<file path="src/rtl/mips32_id_stage.sv">
// Purpose: MIPS32 instruction decode with 32x32 register file, WB write port and sticky halt.
// Latency: 1 cycle from instruction accept to ex_valid; register-file writes bypass same-cycle reads.
// Backpressure: valid/ready; ID/EX register holds while ex_ready=0; flush kills held and incoming work.
module mips32_id_stage #(
    parameter int NREG = 32,
    parameter int DW   = 32
) (
    input  logic          clk,
    input  logic          rst,
    input  logic          if_valid,
    output logic          if_ready,
    input  logic [DW-1:0] if_instr,
    input  logic [DW-1:0] if_npc,
    input  logic          flush,
    input  logic          wb_en,
    input  logic [4:0]    wb_addr,
    input  logic [DW-1:0] wb_data,
    output logic          ex_valid,
    input  logic          ex_ready,
    output logic [DW-1:0] ex_a1,
    output logic [DW-1:0] ex_a2,
    output logic [5:0]    ex_fun,
    output logic [2:0]    ex_type,
    output logic [4:0]    ex_rd,
    output logic [DW-1:0] ex_sdata,
    output logic          ex_rs_zero,
    output logic          halted
);

    typedef enum logic [2:0] {
        T_RR    = 3'd0,
        T_RM    = 3'd1,
        T_LOAD  = 3'd2,
        T_STORE = 3'd3,
        T_BR    = 3'd4,
        T_HALT  = 3'd5,
        T_ILL   = 3'd7
    } itype_e;

    // Architectural register file; entry 0 is never written.
    logic [DW-1:0] r_regs [NREG];

    // ID/EX pipeline register
    logic          r_ex_valid;
    logic [DW-1:0] r_ex_a1;
    logic [DW-1:0] r_ex_a2;
    logic [5:0]    r_ex_fun;
    itype_e        r_ex_type;
    logic [4:0]    r_ex_rd;
    logic [DW-1:0] r_ex_sdata;
    logic          r_ex_rs_zero;
    logic          r_halted;

    // Instruction fields
    logic [5:0]    w_op;
    logic [4:0]    w_rs;
    logic [4:0]    w_rt;
    logic [4:0]    w_rdf;
    logic [DW-1:0] w_simm;
    logic [DW-1:0] w_rs_val;
    logic [DW-1:0] w_rt_val;

    // Decoded results
    itype_e        w_type;
    logic [DW-1:0] w_a1;
    logic [DW-1:0] w_a2;
    logic [4:0]    w_rd;
    logic          w_load;

    assign w_op   = if_instr[31:26];
    assign w_rs   = if_instr[25:21];
    assign w_rt   = if_instr[20:16];
    assign w_rdf  = if_instr[15:11];
    assign w_simm = {{(DW-16){if_instr[15]}}, if_instr[15:0]};

    // Operand reads: R0 is hard zero, and a write landing this cycle is forwarded.
    always_comb begin
        w_rs_val = r_regs[w_rs];
        w_rt_val = r_regs[w_rt];
        if (wb_en && (wb_addr == w_rs)) w_rs_val = wb_data;
        if (wb_en && (wb_addr == w_rt)) w_rt_val = wb_data;
        if (w_rs == 5'd0) w_rs_val = '0;
        if (w_rt == 5'd0) w_rt_val = '0;
    end

    // Opcode decode into instruction class, ALU operands and destination.
    always_comb begin
        w_type = T_ILL;
        w_a1   = '0;
        w_a2   = '0;
        w_rd   = 5'd0;
        case (w_op)
            6'b000000, 6'b000001, 6'b000010,
            6'b000011, 6'b000100, 6'b000101: begin
                w_type = T_RR;
                w_a1   = w_rs_val;
                w_a2   = w_rt_val;
                w_rd   = w_rdf;
            end
            6'b001010, 6'b001011, 6'b001100: begin
                w_type = T_RM;
                w_a1   = w_rs_val;
                w_a2   = w_simm;
                w_rd   = w_rt;
            end
            6'b001000: begin
                w_type = T_LOAD;
                w_a1   = w_rs_val;
                w_a2   = w_simm;
                w_rd   = w_rt;
            end
            6'b001001: begin
                w_type = T_STORE;
                w_a1   = w_rs_val;
                w_a2   = w_simm;
            end
            // Branch target is npc + offset, computed by the ALU as an add.
            6'b001101, 6'b001110: begin
                w_type = T_BR;
                w_a1   = if_npc;
                w_a2   = w_simm;
            end
            6'b111111: begin
                w_type = T_HALT;
            end
            default: begin
                w_type = T_ILL;
            end
        endcase
    end

    assign if_ready = !r_halted && (!r_ex_valid || ex_ready);
    assign w_load   = if_valid && if_ready && !flush;

    // Register file write port; WB writes are never blocked by halt or flush.
    always_ff @(posedge clk or posedge rst) begin
        if (rst) begin
            for (int i = 0; i < NREG; i++) r_regs[i] <= '0;
        end else if (wb_en && (wb_addr != 5'd0)) begin
            r_regs[wb_addr] <= wb_data;
        end
    end

    // ID/EX register: flush beats load, load beats drain, otherwise hold.
    always_ff @(posedge clk or posedge rst) begin
        if (rst) begin
            r_ex_valid   <= 1'b0;
            r_ex_a1      <= '0;
            r_ex_a2      <= '0;
            r_ex_fun     <= 6'd0;
            r_ex_type    <= T_RR;
            r_ex_rd      <= 5'd0;
            r_ex_sdata   <= '0;
            r_ex_rs_zero <= 1'b0;
            r_halted     <= 1'b0;
        end else if (flush) begin
            r_ex_valid <= 1'b0;
        end else if (w_load) begin
            r_ex_valid   <= 1'b1;
            r_ex_a1      <= w_a1;
            r_ex_a2      <= w_a2;
            r_ex_fun     <= w_op;
            r_ex_type    <= w_type;
            r_ex_rd      <= w_rd;
            r_ex_sdata   <= w_rt_val;
            r_ex_rs_zero <= (w_rs_val == '0);
            if (w_type == T_HALT) r_halted <= 1'b1;
        end else if (ex_ready) begin
            r_ex_valid <= 1'b0;
        end
    end

    assign ex_valid   = r_ex_valid;
    assign ex_a1      = r_ex_a1;
    assign ex_a2      = r_ex_a2;
    assign ex_fun     = r_ex_fun;
    assign ex_type    = r_ex_type;
    assign ex_rd      = r_ex_rd;
    assign ex_sdata   = r_ex_sdata;
    assign ex_rs_zero = r_ex_rs_zero;
    assign halted     = r_halted;

endmodule
</file>
<file path="config.mk">
export PLATFORM = asap7
export DESIGN_NAME = mips32_id_stage
export DESIGN_NICKNAME = d
export VERILOG_FILES = /design/src/rtl/mips32_id_stage.sv
export SDC_FILE = /design/constraint.sdc
export NUM_CORES = 2
export LEC_CHECK = 0
export ABC_AREA = 1
export BUFFER_PORTS_ARGS = -buffer_cell BUFx4_ASAP7_75t_R
export CORE_UTILIZATION = 60
export CORNER = TC
export CTS_CLUSTER_DIAMETER = 20
export DETAILED_ROUTE_END_ITERATION = 7
export PLACE_DENSITY = 0.85
export SKIP_LAST_GASP = 1
export SLEW_MARGIN = 25
export SYNTH_ARGS = -nofsm -noshare
export SYNTH_HDL_FRONTEND = slang
export SYNTH_SLANG_ARGS = --single-unit
</file>
<file path="constraint.sdc">
# times in ps, capacitances in fF
create_clock -name clk -period 7030 [get_ports clk]
set_input_delay 1406 -clock clk [delete_from_list [all_inputs] [get_ports clk]]
set_output_delay 1406 -clock clk [all_outputs]
set_load 10 [all_outputs]
</file>
==> key figures <==
Routing
  – First-iteration detailed-routing DRC count: 2510
  – DRT Wirelength: 30650 um
  – Remaining DRCs: 0
  – Vias: 82430
  – Routed vias/inst: 8.914
  – Drt pass-1 iters: 8
  – WL/cell: 3.314 um
  – ANT nets after route: 0

Synth
  – Post-synthesis compound-gate area fraction: 0.3237
  – Mean post-synth cell area: 0.1301 um^2
  – Post-Syn Area: 1049 um^2
  – Post-synthesis sequential area ratio: 0.3991
  – Asr flop ratio synth: 1.000
  – Mapped Cells: 8065
  – Top FF cell, synth: DFFASRHQNx1
  – FF+latch count, synth: 1105
  – XOR/XNOR Fraction of Synth Area: 0.001542
  – Post-synthesis adder-cell area fraction: 0
  – Largest family of logic cells by synthesized area: compound AO/OA/AOI/OAI gates
  – Post-synth cell types: 43
  – Simple-gate share of the synthesized area: 0.1941
  – Syn. warnings: 1

Power
  – Internal power: 0.3800 mW
  – Overall power: 0.5976 mW
  – Sw Ratio: 0.3629
  – Combinational fraction of design power: 0.339
  – P_leak: 725.7 nW
  – Peak VDD IR: 302.9 uV
  – PwrDens: 535.0 nW/um^2
  – Sw Pwr: 0.2169 mW
  – Register share of total power: 0.431
  – Clock network power share: 0.230

STA
  – Slew headroom: -0.1490
  – Fin crit share: 0.4161
  – Unrepaired setup endpoints after global routing: no
  – Slew at the pin with the worst max-slew slack: 367.7 ps
  – Slew Viols, Final: 82
  – Fmax: 0.3419 GHz
  – Tmin final: 2925 ps
  – Final clock skew: 14.82 ps
  – TNS Setup: 0 ps
  – Worst hold slack: 58.94 ps
  – Final Setup Violations: 0
  – Final Hold Fails: 0

Setup path
  – Crit end category: output port
  – Worst path most repeated cell: BUFx4
  – Crit-path max FO: 14
  – Crit path kind: input port to output port
  – R2R depth: 7
  – Cell Chain, Critical Path: BUFx4 -> OA21x2 -> BUFx4
  – WP data arrival: 1519 ps
  – Setup crit start kind: input port
  – Setup crit start: ex_ready
  – Slowest-stage cell, CP: BUFx4
  – WP data required: 5624 ps
  – Crit-path max cell delay: 47 ps
  – R2R Path Start: ex_valid

Global route
  – Grt ovf: 0
  – First-pass GRT wire length: 44110 um
  – All-layer global routing usage: 0.1867
  – Vias in the first global route: 71410
  – Largest net degree at the start of global routing: 152

Placed design
  – Detailed Place HPWL: 17570 um
  – Placed cell count: 9113
  – Placed Area: 1083 um^2
  – Gpl congestion: 0.6093
  – Port bufs: 220

Finish
  – Storage cell area: 418.9 um^2
  – Fin area: 1117 um^2
  – Leading cell type in the layout, fill and taps excluded: AO21x1
  – Antenna diodes: 0
  – Fraction of layout cells with a size suffix above 1: 0.1282
  – Layout area overhead: 6.438%
  – Most frequent cells in the layout: AO21x1, DFFASRHQNx1, TIEHIx1
  – Fin nets: 8921
  – # fillers: 8302
  – Area taken by multi-input logic gates: 545.1 um^2
  – Fin cells: 9247

Worst hold path
  – Worst hold start: ex_a2[31]
  – HP Class: register to register
  – Hold Crit Depth: 1

Die
  – Core Area: 1738 um^2
  – Die Y: 43.82 um
  – DIE WIDTH: 43.82 um
  – Die outline area: 1920 um^2
  – # IOs: 221
  – Std cell rows: 154
  – Initial core utilization: 0.6039

Outcome
  – Failing checks: slew limit
  – Outcome: finished with violations

Clock tree
  – Max Buffers Root-to-Sink: 3
  – CTS root buf: BUFx8
  – Setup bufs post-CTS: 0
  – Htree depth: 2
  – Worst-Skew Late Latency: 121 ps
  – Hold buffer count at cts: 0
  – CTS clock-pin slew for the worst setup and hold paths: 18 ps
  – TritonCTS clock tree: done
  – Num CTS Buffers: 58
  – Post-CTS Resized: 0
  – CTS Sinks: 1105

Flow run
  – Max Cap Violations: 0
layer usage:
layer / up-vias / track usage / wire length (um)
M4: 941 / 0.08662 / 7188
M2: 44040 / 0.4049 / 7517
M3: 9882 / 0.3868 / 14780
M6: 2 / 0.00006431 / 59
M1: 27510 / - / -
M5: 53 / 0.03998 / 1100
M7: - / 0.00005772 / 1
metrics by stage:
step,setup WS (ps),utilization
3_3_place_gp,4108,0.6227
4_1_cts,4106,0.6373
3_5_place_dp,4107,0.6231
5_1_grt,4104,0.6428
2_1_floorplan,2517,-
6_report,4105,0.6428
sequential cells by signal, indices dropped and copies added (netlist names):
name        flops
ex_sdata       32
ex_type         3
ex_rs_zero      1
r_regs        992
ex_a1          32
halted          1
ex_fun          6
ex_rd           5
ex_a2          32
ex_valid        1
power groups by stage:
| stage | Sequential, mW | Combinational (mW) | Clock (mW) |
|---|---|---|---|
| after global routing | 0.260 | 0.209 | 0.141 |
| after detailed placement | 0.260 | 0.197 | 0 |
| after floorplan | 0.266 | 0.173 | 0 |
| after global placement | 0.259 | 0.194 | 0 |
| after CTS | 0.257 | 0.198 | 0.136 |
| final | 0.257 | 0.203 | 0.137 |
critical path: cells and delay by family:
family	cells	cell delay, ps
compound gates	1	40
buf+inv	2	70
logic make-up (layout without fill, tap and decap cells):
group | Yosys count | count (layout)
AO/OA/AOI/OAI | 3361 | 3361
other | 1 | 1105
buffers and inverters | 1292 | 984
flip-flops | 1105 | 1105
XOR/XNOR | 10 | 10
AND/OR/NAND/NOR | 2296 | 2296
synthesized netlist by cell type (5+ instances only):
cell type,instances,share of area
AO21x1,1861,0.16
DFFASRHQNx1,1105,0.40
NOR2x1,1073,0.089
NAND2x1,653,0.054
BUFx2,574,0.040
INVx1,493,0.021
AOI21x1,460,0.051
OA21x2,406,0.039
OAI21x1,350,0.039
AND3x1,258,0.022
AND2x2,167,0.014
BUFx3,164,0.014
OR3x1,84,0.0070
AOI211x1,83,0.014
AO221x1,57,0.0079
AO32x1,57,0.0063
OA211x2,42,0.0047
NAND3x1,22,0.0034
AO22x1,19,0.0024
BUFx6f,19,0.0026
OAI22x1,13,0.0018
BUFx4f,11,0.0012
BUFx5,10,0.0011
AND4x1,9,0.00088
NOR3x1,9,0.0014
OR2x2,9,0.00075
XNOR2x2,9,0.0014
BUFx4,8,0.00078
AOI221x1,6,0.0012
AOI22x1,6,0.00083
INVx2,5,0.00028
final timing paths:
kind / end / slack [ps]
worst min-delay path: ex_a2[31] / 59
max in group asynchronous: r_regs[216] / 5170
worst max register to register: ex_type[1] / 6539
min in group asynchronous: r_regs[970] / 1323
worst max-delay path: if_ready / 4105
worst min register to register: ex_a2[31] / 59
final cells by class:
type                    instances  area share
clock buffers                  84     0.02022
clock inverters                23    0.001997
inverters                     502     0.02040
multi-input cells            5667      0.4880
flip-flops and latches       1105      0.3750
well taps                     386     0.01008
tie cells                    1105     0.04327
repair buffers                375     0.04110
No activity file was read; power rests on OpenSTA's default activity.
